### config.mk
export PLATFORM = ihp-sg13g2
export DESIGN_NAME = step_enable_gen
export DESIGN_NICKNAME = d
export VERILOG_FILES = /design/src/rtl/step_enable_gen.sv
export SDC_FILE = /design/constraint.sdc
export NUM_CORES = 1
export LEC_CHECK = 0
export BUFFER_PORTS_ARGS = -buffer_cell sg13g2_buf_2
export CAP_MARGIN = 20
export CORE_MARGIN = 25
export CORE_UTILIZATION = 55
export DETAILED_ROUTE_END_ITERATION = 8
export GPL_ROUTABILITY_DRIVEN = 0
export PLACE_DENSITY = 0.84
export SYNTH_ARGS = -nofsm -noshare
export SYNTH_HDL_FRONTEND = slang
export SYNTH_SLANG_ARGS = --single-unit
### constraint.sdc
create_clock -name clk -period 2 [get_ports clk]
set_input_delay 0.2 -clock clk [delete_from_list [all_inputs] [get_ports clk]]
set_output_delay 0.2 -clock clk [all_outputs]
set_load 0.05 [all_outputs]
### src/rtl/step_enable_gen.sv
// Core clock-enable generator: free-running divided enable (run mode) or one
// enable per debounced button press (step mode), with halt handshake and step counter.
module step_enable_gen #(
    parameter int DEBOUNCE_CYCLES = 50_000_000,
    parameter int RUN_DIV         = 1
) (
    input  logic        clk,
    input  logic        rst,
    input  logic        btn_raw,
    input  logic        run_en,
    input  logic        halt_req,
    output logic        core_ce,
    output logic        running,
    output logic        halted,
    output logic [31:0] step_count
);
    localparam int CNT_W = $clog2(DEBOUNCE_CYCLES + 1);
    localparam int DIV_W = (RUN_DIV > 1) ? $clog2(RUN_DIV) : 1;
    localparam logic [CNT_W-1:0] CNT_LAST = CNT_W'(DEBOUNCE_CYCLES - 1);
    localparam logic [DIV_W-1:0] DIV_LAST = DIV_W'(RUN_DIV - 1);

    typedef enum logic [1:0] {
        S_STEP,
        S_WAIT_REL,
        S_RUN,
        S_HALT
    } state_t;

    logic             r_sync1;
    logic             r_sync2;
    logic [1:0]       r_sync_vld;
    logic             r_armed;
    logic             r_btn_db;
    logic             r_btn_db_q;
    logic [CNT_W-1:0] r_db_cnt;
    logic             w_press;

    state_t           r_state;
    state_t           w_state_nxt;
    logic [DIV_W-1:0] r_div;
    logic [DIV_W-1:0] w_div_nxt;
    logic             w_ce_nxt;
    logic             r_core_ce;
    logic             r_running;
    logic             r_halted;
    logic [31:0]      r_step_count;

    // r_armed stays low until the synchronised button has been seen released
    // after reset, so a button held through reset cannot trigger a step.
    always_ff @(posedge clk) begin
        if (rst) begin
            r_sync1    <= 1'b0;
            r_sync2    <= 1'b0;
            r_sync_vld <= 2'b00;
            r_armed    <= 1'b0;
            r_btn_db   <= 1'b0;
            r_btn_db_q <= 1'b0;
            r_db_cnt   <= '0;
        end else begin
            r_sync1    <= btn_raw;
            r_sync2    <= r_sync1;
            r_sync_vld <= {r_sync_vld[0], 1'b1};
            r_btn_db_q <= r_btn_db;
            if (r_sync_vld[1] && !r_sync2) begin
                r_armed <= 1'b1;
            end
            if (r_sync2 == r_btn_db) begin
                r_db_cnt <= '0;
            end else if (r_db_cnt == CNT_LAST) begin
                r_btn_db <= r_sync2;
                r_db_cnt <= '0;
            end else begin
                r_db_cnt <= r_db_cnt + CNT_W'(1);
            end
        end
    end

    assign w_press = r_btn_db & ~r_btn_db_q & r_armed;

    // NOTE: every always_comb output gets a default first so no latch is inferred.
    always_comb begin
        w_state_nxt = r_state;
        w_div_nxt   = r_div;
        w_ce_nxt    = 1'b0;
        unique case (r_state)
            S_STEP: begin
                if (halt_req) begin
                    w_state_nxt = S_HALT;
                end else if (run_en) begin
                    w_state_nxt = S_RUN;
                    w_div_nxt   = '0;
                end else if (w_press) begin
                    w_ce_nxt    = 1'b1;
                    w_state_nxt = S_WAIT_REL;
                end
            end
            S_WAIT_REL: begin
                if (halt_req) begin
                    w_state_nxt = S_HALT;
                end else if (run_en) begin
                    w_state_nxt = S_RUN;
                    w_div_nxt   = '0;
                end else if (!r_btn_db) begin
                    w_state_nxt = S_STEP;
                end
            end
            S_RUN: begin
                if (halt_req) begin
                    w_state_nxt = S_HALT;
                end else if (!run_en) begin
                    w_state_nxt = S_WAIT_REL;
                    w_div_nxt   = '0;
                end else if (r_div == DIV_LAST) begin
                    w_ce_nxt  = 1'b1;
                    w_div_nxt = '0;
                end else begin
                    w_div_nxt = r_div + DIV_W'(1);
                end
            end
            S_HALT: begin
                if (!halt_req && !run_en) begin
                    w_state_nxt = S_WAIT_REL;
                end
            end
        endcase
    end

    always_ff @(posedge clk) begin
        if (rst) begin
            r_state      <= S_STEP;
            r_div        <= '0;
            r_core_ce    <= 1'b0;
            r_running    <= 1'b0;
            r_halted     <= 1'b0;
            r_step_count <= '0;
        end else begin
            r_state      <= w_state_nxt;
            r_div        <= w_div_nxt;
            r_core_ce    <= w_ce_nxt;
            r_running    <= (w_state_nxt == S_RUN);
            r_halted     <= (w_state_nxt == S_HALT);
            r_step_count <= r_step_count + 32'(w_ce_nxt);
        end
    end

    assign core_ce    = r_core_ce;
    assign running    = r_running;
    assign halted     = r_halted;
    assign step_count = r_step_count;

endmodule
======== Word level (Yosys, flattened, before mapping) ========
Cells that the tools add are included.
storage, ports and cells
  bits of input ports ..................... 5
  logic and storage cells ................. 66
  register bits ........................... 71
  output and inout port bits .............. 35
operators by class
  bitwise logic cells ..................... 4
  reductions and logical operators ........ 11
  muxes and demuxes ....................... 24
  eq/ne operators ......................... 10
  add/subtract/negate cells ............... 3
operators by type and width
  operator                 number
  $add A32 B1 Y32          1
  $add A26 B1 Y26 const B  1
  $eq A26 B26 Y1 const B   1
  $mux W2                  9
  $mux W1                  12
  $eq A2 B2 Y1 const B     4
  $pmux W2 S4              1
  $ne A2 B2 Y1 const B     2
  $pmux W1 S2              2
  $reduce_and A4 Y1        1
  $logic_not A1 Y1         3
  $reduce_or A3 Y1         1
  $and A1 B1 Y1            2
  $eq A2 B1 Y1 const B     1
  $logic_and A1 B1 Y1      2
  $logic_not A2 Y1         1
  $ne A2 B1 Y1 const B     1
  $not A1 Y1               2
  $reduce_and A2 Y1        1
  $reduce_bool A2 Y1       1
  $reduce_or A2 Y1         1
  $add A1 B1 Y1 const B    1
  $eq A1 B1 Y1             1

======== Longest topological paths before layout ========
Gate-level depths: netlist of the first run.
  word-level depth ........................ 8
  mapped depth ............................ 8

======== Worst setup path before layout of the first run ========
No wires, ideal clock.
  path kind ............................... register to register
  start ................................... register r_step_count[6] (netlist: step_count[6])
  end ..................................... register r_step_count[31] (netlist: step_count[31])
  arrival time ............................ 1.261 ns
  stages on the path, launching flop included .. 8
  setup slack ............................. 0.617 ns
  data required time ...................... 1.878 ns
  cell sequence ........................... dfrbpq_1 > nand4_1 > nor4_1 > o21ai_1 > buf_1 > buf_1 > nor3_1 > mux2_1
between the ends
  word-level cells in the longest chain between the ends .. 1
ends and longest elaborated chain
  what                    line  text
  start, declared         46    logic [31:0] r_step_count;
  start signal, assigned  142   r_step_count <= r_step_count + 32'(w_ce_nxt);
  $add A32 B1 Y32         142
No other way between the ends.
A chain may end at the register's enable or synchronous reset.

======== Worst setup path after layout of the first run ========
  start ................................... register r_db_cnt[1]
  end ..................................... register r_db_cnt[21]
between the ends
  word-level cells in the longest chain between the ends .. 2
ends and longest elaborated chain
  what                                                                     line  text
  start, declared                                                          35    logic [CNT_W-1:0] r_db_cnt;
  start signal, assigned                                                   73    r_db_cnt <= r_db_cnt + CNT_W'(1);
  parallel branches: the longest is 2 deep, another holds $add A26 B1 Y26  n/a
Parallel ways; which one is timed is not known.

==> metrics.md, run 1 <==
| Metric | Value |
|---|---|
| Yosys warns | 1 |
| Top cell type's share of synthesized area | 54.3% |
| Seq cells post-synth | 70 |
| Worst path slowest cell | nor4_2 |
| Dominant cell type by area after synthesis | dfrbpq_1 |
| Total track usage | slightly above 6% |
| Final setup fails | 0 |
| CP cell instances | nand4_1, nor4_2, nand4_1, o21ai_1, a21oi_1 |
| Largest family of logic cells by synthesized area | simple AND/OR/NAND/NOR gates |
| WL final | between 10000 and 15000 um |
| WP data arrival | about 1.8 ns |
| Crit. End Element | flip-flop |
| Die Span X | roughly 160 um |
| Root buffer cell | buf_4 |
| Pre-Repair DR Iteration Count | 4 |
| Crit Path Category | flip-flop to flip-flop |
| Avg WL per Cell | between 20 and 25 um |
| Max-Cap Viols | 0 |
| Mean Syn Cell Area | 17.3 sq um |
| Mux share of post-synthesis cell area | less than 1% |
| Placed cell count | between 400 and 500 |
| Setup crit start kind | flip-flop |
| H-tree levels | 4 |
| Row count | 27 |
| Pins over their fanout limit | 1 |
| Internal reg-to-reg setup slack | ~0.40 ns |
| DR vias | approximately 2800 |
| Top Family by Delay on Critical Path | simple AND/OR/NAND/NOR gates |
| Clk Latency, worst-skew pair | around 0.33 ns |
| Synth unique cells | 27 |
| Critical path fanouts, max | 7 |
| Top-Level Pins | 40 |
| Setup bufs post-CTS | 0 |
| Starting Density | between 50% and 60% |
| Fin crit period | about 1.6 ns |
| Cell Area, Synth | between 6000 and 7000 sq um |
| TritonCTS Sinks | 70 |
| Fin. Hold Viols | 0 |
| PD cells | around 400 nW/um^2 |
| Failing checks | fanout limit |
| Buf/Inv on CP | 0 |
| Least-Margin Pin Slew | about 0.35 ns |
| WL Metal2 | between 5000 and 6000 um |
| Hold Crit Class | input pin to flip-flop |
| Fmax | between 600 and 700 MHz |
| Sequential area share after synthesis | 54.3% |
| Post-Syn Instances | around 370 |
| Synth cell count leaders | dfrbpq_1, nor2_1, o21ai_1 |
| DR vias/cell | approximately 5.6 |
| CP Launch Point | r_db_cnt[1] |
| # hold bufs at CTS | 0 |
| GRT Residual Overflow | 0 |
| Initial antenna violation count | 0 |
| Remaining routing DRC violations | 0 |
| Nets | approximately 500 |
| Layout cell share with drive strength beyond 1 | a little under an eighth |
| Max VDD drop | around 9000 uV |
| Metal3 WL post-DR | 4450 um |
| Die Span Y | between 150 and 200 um |
| Synth Flop Type | dfrbpq_1 |
| LEAKAGE | 240 nW |
| Ant. Diodes | 0 |
| Clock Pin Slew Worst Setup and Hold Paths | around 0.030 ns |
| CTS resizes | 0 |
| Worst clock skew | 0.00928 ns |
| Core area | about 11000 sq um |
| Die ar. | approximately 25000 sq um |
| FF-to-FF Start | r_db_cnt[1] |
| Max_slew headroom | 85.9% |
| CP max stage delay | around 0.36 ns |
| First-pass GRT wire length | about 17000 um |
| Detail Route Metal4 WL | 255 um |
| Count leader, synth | dfrbpq_1 |
| Initial drt markers | between 150 and 200 |
| I/O Buffers | 39 |
| Final worst path period share | between 80% and 90% |
| Max-slew violation count | 0 |
| Simple logic cell fraction of the synthesized area | 26.1% |
| Synth area leaders | dfrbpq_1, nor2_1, or3_1, o21ai_1, a21oi_1 |
| Largest net degree at the start of global routing | 17 |
| Final setup TNS | 0 ns |
| Post-route antenna net violation count | 0 |
| XOR/XNOR Fraction of Synth Area | ~6.7% |
| Num CTS Buffers | 17 |
| Post-route insts no fill | approximately 500 |
| CP most frequent cell | nand4_1 |
| DP HPWL | 7900 um |
| N_taps | 0 |
| Longest Clk Path Bufs | 2 |
| Status | finished with violations |
| CTS tree | built |
| Synthesis-to-layout area growth | 20.4% |
| Compound-Gate Fraction of Synth Area | ~9% |
| HP Start | btn_raw |
| Required @ worst endpoint | 2.21 ns |
| Unrepaired setup endpoints after global routing | no |
| Vias in the first global route | 2782 |
==> final timing paths <==
path	endpoint	cells past startpoint
hold reg to reg	r_sync2	1
setup / recovery	r_db_cnt[21]	5
hold / removal	r_sync1	2
setup reg to reg	r_db_cnt[21]	5
==> cells in the final DEF, fill, tap and decap left out, drive strengths merged <==
cell,Yosys,routed
mux2,2,2
a22oi,1,1
nor3,6,6
nand4,23,23
xnor2,15,15
nand2b,2,2
tiehi,1,70
and3,3,3
o21ai,30,30
a21oi,29,29
and2,8,8
buf,17,74
nor4,4,4
inv,14,24
or2,6,6
xor2,14,14
a21o,1,1
nand3,16,16
nor2,44,44
nand2,18,18
nor2b,10,10
and4,7,7
or3,25,25
dfrbpq,70,70
==> state kept, by name (all words and copies together), names as in the netlist <==
register    count
running         1
r_sync2         1
r_sync1         1
core_ce         1
halted          1
r_db_cnt       26
r_btn_db        1
r_armed         1
r_sync_vld      2
r_btn_db_q      1
r_state         2
step_count     32
==> area by class of cell <==
class / count / area, sq um
timing repair buffer: 57 / 484
fill: 515 / 3270
inverter: 14 / 76.2
multi-input combinational: 264 / 2660
tie: 70 / 508
clock buffer: 17 / 392
clock inverter: 10 / 54.4
sequential: 70 / 3430
==> metal layers <==
metal / global-route usage [%] / vias up / part of all wire, %
Metal3: 9.14 / 55 / 43
Metal2: 16.1 / 1210 / 55
Metal5: 0 / - / 0
Metal1: - / 1522 / -
Metal4: 0 / 0 / 2.4
==> per-stage QoR <==
step	total power [mW]	setup slack, ns	hold WS [ns]	utilization, %	instance area (sq um)
after floorplan	1.97	0.617	0.246	-	6820
after global placement	1.98	0.484	0.248	65.8	7160
after detailed placement	1.98	0.444	0.251	65.8	7160
after CTS	2.98	0.423	0.0136	70.0	7610
after global routing	3.05	0.231	0.00283	70.0	7610
final	2.96	0.397	0.0258	70.0	7610
==> cell families after synthesis <==
logic type      after synthesis
simple gates                172
flops                        70
compound gates               61
buf+inv                      31
xor+xnor                     29
mux                           2
other cells                   1
==> power by group <==
| part | switching, mW | internal (mW) | total [mW] |
|---|---|---|---|
| Clock | 0.379 | 0.617 | 0.996 |
| Sequential | 0.00419 | 1.90 | 1.91 |
| Combinational | 0.0413 | 0.0125 | 0.0538 |
| Total | 0.424 | 2.53 | 2.96 |
Note: power is estimated with default switching activity, not from simulation.
==> run 2: changes to the inputs <==
Clock period 2 ns to 1.7 ns, I/O delays scaled along.
==> run 2 against run 1 <==
  * The run still ends with fanout limit unresolved
  * Final area is 0.83% higher
  * Clock power is 17% higher
  * Combinational power is 24% higher
  * Sequential power is 18% higher
  * Clock skew is 0.0052 ns lower
  * Register-to-register slack worse by 0.24 ns
  * Largest cell class unchanged
  * Highest routed layer unchanged
==> metrics.md, run 2 (synthesized netlist as in run 1, its figures left out) <==
| Metric | Value |
|---|---|
| Status | finished with violations |
| Failing checks | fanout limit |
| I/O Buffers | 39 |
| CP Depth | 7 |
| Fin. Hold Viols | 0 |
| Required @ worst endpoint | around 1.9 ns |
| Starting Density | around three fifths |
| Longest Clk Path Bufs | 2 |
| Crit Path Category | flip-flop to flip-flop |
| Buf/Inv on CP | 2 |
| DR vias | roughly 2700 |
| Area of the multi-input gates | 2660 sq um |
| Commonest non-fill, non-tap cells in the layout | dfrbpq_1, tiehi, nor2_1 |
| Total track usage | roughly 6.2% |
| CP max stage delay | approximately 0.25 ns |
| Hold Slack | 0.0732 ns |
| DP HPWL | approximately 8000 um |
| Max_slew headroom | 88.8% |
| Max-slew violation count | 0 |
| Pins over their fanout limit | 1 |
| Initial drt markers | between 150 and 200 |
| Final setup fails | 0 |
| Largest net degree at the start of global routing | 17 |
| Vias in the first global route | just under 3000 |
| Die Span Y | about 160 um |
| Initial antenna violation count | 0 |
| Pint | a little under 3 mW |
| Critical path fanouts, max | 8 |
| Combinational share of power | around 1.9% |
| Crit. End Element | flip-flop |
| CTS tree | built |
| WL final | roughly 10000 um |
| Avg WL per Cell | a little over 20 um |
| Remaining routing DRC violations | 0 |
| Setup bufs post-CTS | 0 |
| Reg2Reg Depth | 7 |
| Final worst path period share | 90.6% |
| Worst clock skew | a little over 0.004 ns |
| Post-route antenna net violation count | 0 |
| Die Span X | ~160 um |
| Ant. Diodes | 0 |
| First-pass GRT wire length | 17400 um |
| Fin crit period | around 1.5 ns |
| Pre-Repair DR Iteration Count | 4 |
| Max-Cap Viols | 0 |
| Least-Margin Pin Slew | approximately 0.28 ns |
| Fmax | approximately 650 MHz |
| Worst path slowest cell | nand4_1 |
| Number of flip-flops under the largest register name | 32 |
| Setup crit start kind | flip-flop |
| LEAKAGE | roughly 230 nW |
| Hold Crit Class | input pin to flip-flop |
| Layout cell share with drive strength beyond 1 | between 10% and 20% |
| Clock group share of total power | around a third |
| Reg power frac | ~64% |
| Final setup TNS | 0 ns |
| Hold Path Cell Cnt | 3 |
| N_taps | 0 |
| Row count | 27 |
| TritonCTS Sinks | 70 |
| Synthesis-to-layout area growth | 21.4% |
| Sw frac | approximately 14% |
| Unrepaired setup endpoints after global routing | no |
| Filler instances | roughly 530 |
| CP cell instances | nand4_1, nor4_2, buf_1, buf_1, nand4_1, xor2_1, nor2_1 |
| CTS resizes | 0 |
| Clock Pin Slew Worst Setup and Hold Paths | around 0.03 ns |
| Top Family by Delay on Critical Path | simple AND/OR/NAND/NOR gates |
| H-tree levels | 4 |
| WP data arrival | 1.74 ns |
| Root buffer cell | buf_4 |
| Num CTS Buffers | 17 |
| # hold bufs at CTS | 1 |
| Register area | roughly 3400 sq um |
| GRT Residual Overflow | 0 |
| Die ar. | roughly 25000 sq um |
| DR vias/cell | approximately 5.4 |
| Max VDD drop | 5270 uV |
| Nets | 504 |
| Top-Level Pins | 40 |
| Clk Latency, worst-skew pair | approximately 0.33 ns |
| Switching pwr | approximately 0.50 mW |
| Core area | ~11000 sq um |
| PD cells | about 450 nW/um^2 |
[run 2: changes by cell type in the layout (fill, tap and decap cells not counted), sizes merged]
cell	before	now
buf	74	77
dlygate4sd3	0	2
[run 2: metrics by stage]
stage	worst slack (ns)	cells	area (sq um)	total power, mW	utilization (%)
after detailed placement	0.178	478	7190	2.33	66.1
after floorplan	0.317	435	6820	2.31	-
after CTS	0.158	506	7650	3.50	70.4
after global routing	0.0163	507	7670	3.59	70.5
after global placement	0.266	478	7190	2.33	66.1
final	0.160	507	7670	3.49	70.5
[run 2: path summary, 6_finish.rpt]
path | startpoint | endpoint | slack, ns
max | r_db_cnt[0] | r_db_cnt[15] | 0.16
min | halt_req | running | 0.07
max reg2reg | r_db_cnt[0] | r_db_cnt[15] | 0.16
min reg2reg | r_sync1 | r_sync2 | 0.26
[run 2: layer usage]
layer	global-route usage, %	vias up	wire [um]
Metal4	0	0	215
Metal1	-	1542	-
Metal2	16.6	1154	5780
Metal5	0	-	0
Metal3	8.86	43	4240
[run 2: worst reg2reg max path, stage delays in order, from the launching register on]
cell      delay [ns]
dfrbpq_1        0.24
nand4_1         0.26
nor4_2          0.23
buf_1           0.16
buf_1           0.18
nand4_1         0.17
xor2_1          0.12
nor2_1          0.07
[run 2: final cells by class]
type | count | share of cell area, %
timing repair buffer | 62 | 7.14
tie | 70 | 6.62
inverter | 14 | 0.993
clock buffer | 17 | 5.11
clock inverter | 10 | 0.710
multi-input combinational | 264 | 34.7
sequential | 70 | 44.7
[run 2: power by group through the flow]
stage	Sequential [mW]	Clock, mW	Combinational [mW]
after floorplan	2.27	0	0.0379
after global placement	2.27	0	0.0600
after detailed placement	2.27	0	0.0617
after CTS	2.25	1.19	0.0634
after global routing	2.25	1.27	0.0761
final	2.25	1.17	0.0669
==> run 3: changes to the inputs <==
Settings changed: ABC_AREA set to 1, PLACE_DENSITY 0.84 to 0.85.
==> run 3 against run 2 <==
  * The flow finishes with violations (fanout limit, setup timing)
  * Core utilization increased by 14 points
  * Critical path depth is 12 higher
  * Hold slack better by 0.086 ns
  * Final area grew 8.7%
  * Routed wire length increased by 42%
  * Via count is 20% higher
  * Non-clock buffer count rose by 108
  * Clock power rose by 8%
  * Global-route usage increased by 3.2 points
  * Largest cell class unchanged
==> metrics.md, run 3 <==
| Metric | Value |
|---|---|
| Status | finished with violations |
| Failing checks | fanout limit, setup timing |
| Detail Route Metal4 WL | between 2000 and 2500 um |
| Least-Margin Pin Slew | 0.287 ns |
| Crit. End Element | flip-flop |
| CP Depth | 19 |
| Die Span Y | 152 um |
| Die Span X | ~150 um |
| Largest net degree at the start of global routing | 17 |
| CP most frequent cell | nor3_2 |
| Pins over their fanout limit | 1 |
| Count leader, synth | nor2_1 |
| WL final | ~15000 um |
| Synth Flop Type | dfrbpq_1 |
| Max-Cap Viols | 0 |
| Max-slew violation count | 0 |
| Sequential area share after synthesis | roughly three fifths |
| Largest family of logic cells by synthesized area | simple AND/OR/NAND/NOR gates |
| Final setup fails | 26 |
| Compound-Gate Fraction of Synth Area | 1.47% |
| Unrepaired setup endpoints after global routing | yes |
| Layout cell share with drive strength beyond 1 | between 20% and 30% |
| Top cell type's share of synthesized area | slightly above 60% |
| Critical path fanouts, max | 5 |
| TritonCTS Sinks | 70 |
| DR vias/cell | ~5.4 |
| H-tree levels | 4 |
| Fmax | 416 MHz |
| Worst path slowest cell | dfrbpq_2 |
| LEAKAGE | around 170 nW |
| Fin crit period | between 2 and 2.5 ns |
| First-pass GRT wire length | 24300 um |
| Synth cell count leaders | nor2_1, dfrbpq_1, nor3_1 |
| Final worst path period share | 142% |
| PD cells | 431 nW/um^2 |
| N_taps | 0 |
| Post-route antenna net violation count | 0 |
| WL Metal2 | about 7700 um |
| Root buffer cell | buf_4 |
| Seq cells post-synth | 70 |
| Metal3 WL post-DR | around 4800 um |
| Top Family by Delay on Critical Path | simple AND/OR/NAND/NOR gates |
| Hold Slack | ~0.16 ns |
| Max VDD drop | 6970 uV |
| Simple logic cell fraction of the synthesized area | 31.5% |
| Most common cell after layout, fill and taps aside | buf_1 |
| Dominant cell type by area after synthesis | dfrbpq_1 |
| GRT Residual Overflow | 0 |
| Clock Pin Slew Worst Setup and Hold Paths | around 0.040 ns |
| Buf/Inv on CP | 2 |
| CP Launch Point | r_armed |
| Row count | 26 |
| Post-Syn Instances | ~350 |
| Area of the multi-input gates | about 2100 sq um |
| WP data arrival | approximately 2.6 ns |
| DP HPWL | 7770 um |
| Total track usage | under 10% |
| R2r endpoint | step_count[30] |
| Setup crit start kind | flip-flop |
| Core area | around 10000 sq um |
| Synthesis-to-layout area growth | 46.9% |
| Commonest non-fill, non-tap cells in the layout | buf_1, tiehi, dfrbpq_1 |
| Initial antenna violation count | 0 |
| Mean Syn Cell Area | between 15 and 20 sq um |
| DR vias | between 3000 and 4000 |
| Pwr Total | approximately 3.6 mW |
| Final setup TNS | -10.14 ns |
| CP cell instances | nand2_2, nor2b_2, nand3_1, nand2_2, nand4_1, nor3_2, nand4_1, buf_2, nor3_2, nand4_1, buf_2, nor3_2, nand4_1, nor3_2, nand3_1, nor3_2, and2_1, nor2_2, nor2_2 |
| Avg WL per Cell | 23.9 um |
| Register area | 3440 sq um |
| Die ar. | 23000 sq um |
| Internal reg-to-reg setup slack | -0.71 ns |
| Cell Area, Synth | about 5700 sq um |
| Reg2Reg Depth | 19 |
| Mux share of post-synthesis cell area | 0% |
| Vias in the first global route | between 3000 and 4000 |
| CP endpoint | step_count[30] |
| Crit Path Category | flip-flop to flip-flop |
| Max_slew headroom | between 80% and 90% |
| I/O Buffers | 39 |
| Pre-Repair DR Iteration Count | 4 |
| Fin. Hold Viols | 0 |
| Final core area utilization | a little over four fifths |
| Number of flip-flops under the largest register name | 32 |
| Top-Level Pins | 40 |
| Synth unique cells | 26 |
| CP max stage delay | between 0.2 and 0.25 ns |
| Required @ worst endpoint | roughly 1.9 ns |
| Worst clock skew | about 0.01 ns |
| Clk Latency, worst-skew pair | 0.33 ns |
| FF-to-FF Start | r_armed |
| XOR/XNOR Fraction of Synth Area | 0.256% |
| Yosys warns | 1 |
| Initial drt markers | 292 |
| Starting Density | between 50% and 60% |
| Synth area leaders | dfrbpq_1, nor2_1, nor3_1, inv_1, nand2_1 |
| Filler instances | between 300 and 400 |
| CTS tree | built |
| Remaining routing DRC violations | 0 |
| Hold Crit Class | input pin to flip-flop |
| Num CTS Buffers | 17 |
| Ant. Diodes | 0 |
| Fin worst setup slack | -0.706 ns |
| Nets | 601 |
| Longest Clk Path Bufs | 2 |
## run 3: cell count changes after synthesis, sizes merged, moves of 13 or more
cell   before  now
nor3        6   61
nand4      23    5
nor2       44   75
xnor2      15    0
or3        25    0
a21oi      29    5
nand2      18   36
o21ai      30    3
inv        14   51
xor2       14    1
## run 3: worst min-delay path by stage
stage | from | endpoint | slack [ns] | depth (start not counted)
2_1_floorplan | r_sync1 | r_sync2 | 0.25 | 1
3_3_place_gp | r_sync1 | r_sync2 | 0.25 | 1
3_5_place_dp | r_sync1 | r_sync2 | 0.26 | 1
4_1_cts | run_en | halted | 0.11 | 4
5_1_grt | run_en | halted | 0.17 | 4
6_report | run_en | halted | 0.16 | 4
## run 3: layout make-up
class	instances	area share (%)
Inverter	51	3.92
Clock buffer	22	5.14
Tie cell	70	6.09
Sequential cell	70	41.2
Timing Repair Buffer	170	17.4
Multi-Input combinational cell	216	25.6
Clock inverter	10	0.653
## run 3: layer usage
metal	vias to the layer above	part of all wire [%]	global-route usage, %
Metal1	1597	-	-
Metal2	1476	53	26.4
Metal5	-	0.0069	0
Metal4	2	15	2.44
Metal3	222	33	10.8
## run 3: timing repair
item / in CTS / in global routing
hold endpoints to repair: 4 / 0
hold buffers: 2 / 0
pin swaps: 14 / 20
endpoints found under the setup margin: 23 / 39
setup buffers: 132 / 41
gates resized for setup: 29 / 47
## run 3: worst reg2reg max path: stages, from the launching register on
cell and delay (ns):
dfrbpq_2 0.21, nand2_2 0.06, nor2b_2 0.06, nand3_1 0.12, nand2_2 0.06, nand4_1 0.14, nor3_2 0.12, nand4_1 0.12
buf_2 0.11, nor3_2 0.10, nand4_1 0.14, buf_2 0.11, nor3_2 0.12, nand4_1 0.16, nor3_2 0.11, nand3_1 0.13
nor3_2 0.19, and2_1 0.16, nor2_2 0.04, nor2_2 0.04
## run 3: kinds of logic (layout without fill, tap and decap cells)
kind of cell	after synthesis	count (layout)
buf+inv	58	253
other cells	1	70
compound gates	9	9
xor+xnor	1	1
simple gates	206	206
flops	70	70
## run 3: power breakdown
group	switching [mW]	internal, mW	total (mW)
Sequential	0.00558	2.24	2.25
Combinational	0.0619	0.0222	0.0841
Clock	0.498	0.759	1.26
## run 3: through the flow
stage / setup slack, ns / instances / cell area (sq um)
2_1_floorplan: -0.687 / 414 / 6260
3_3_place_gp: -0.474 / 525 / 7110
3_5_place_dp: -0.566 / 525 / 7110
4_1_cts: -0.468 / 689 / 8690
5_1_grt: -0.890 / 609 / 8340
6_report: -0.706 / 609 / 8340
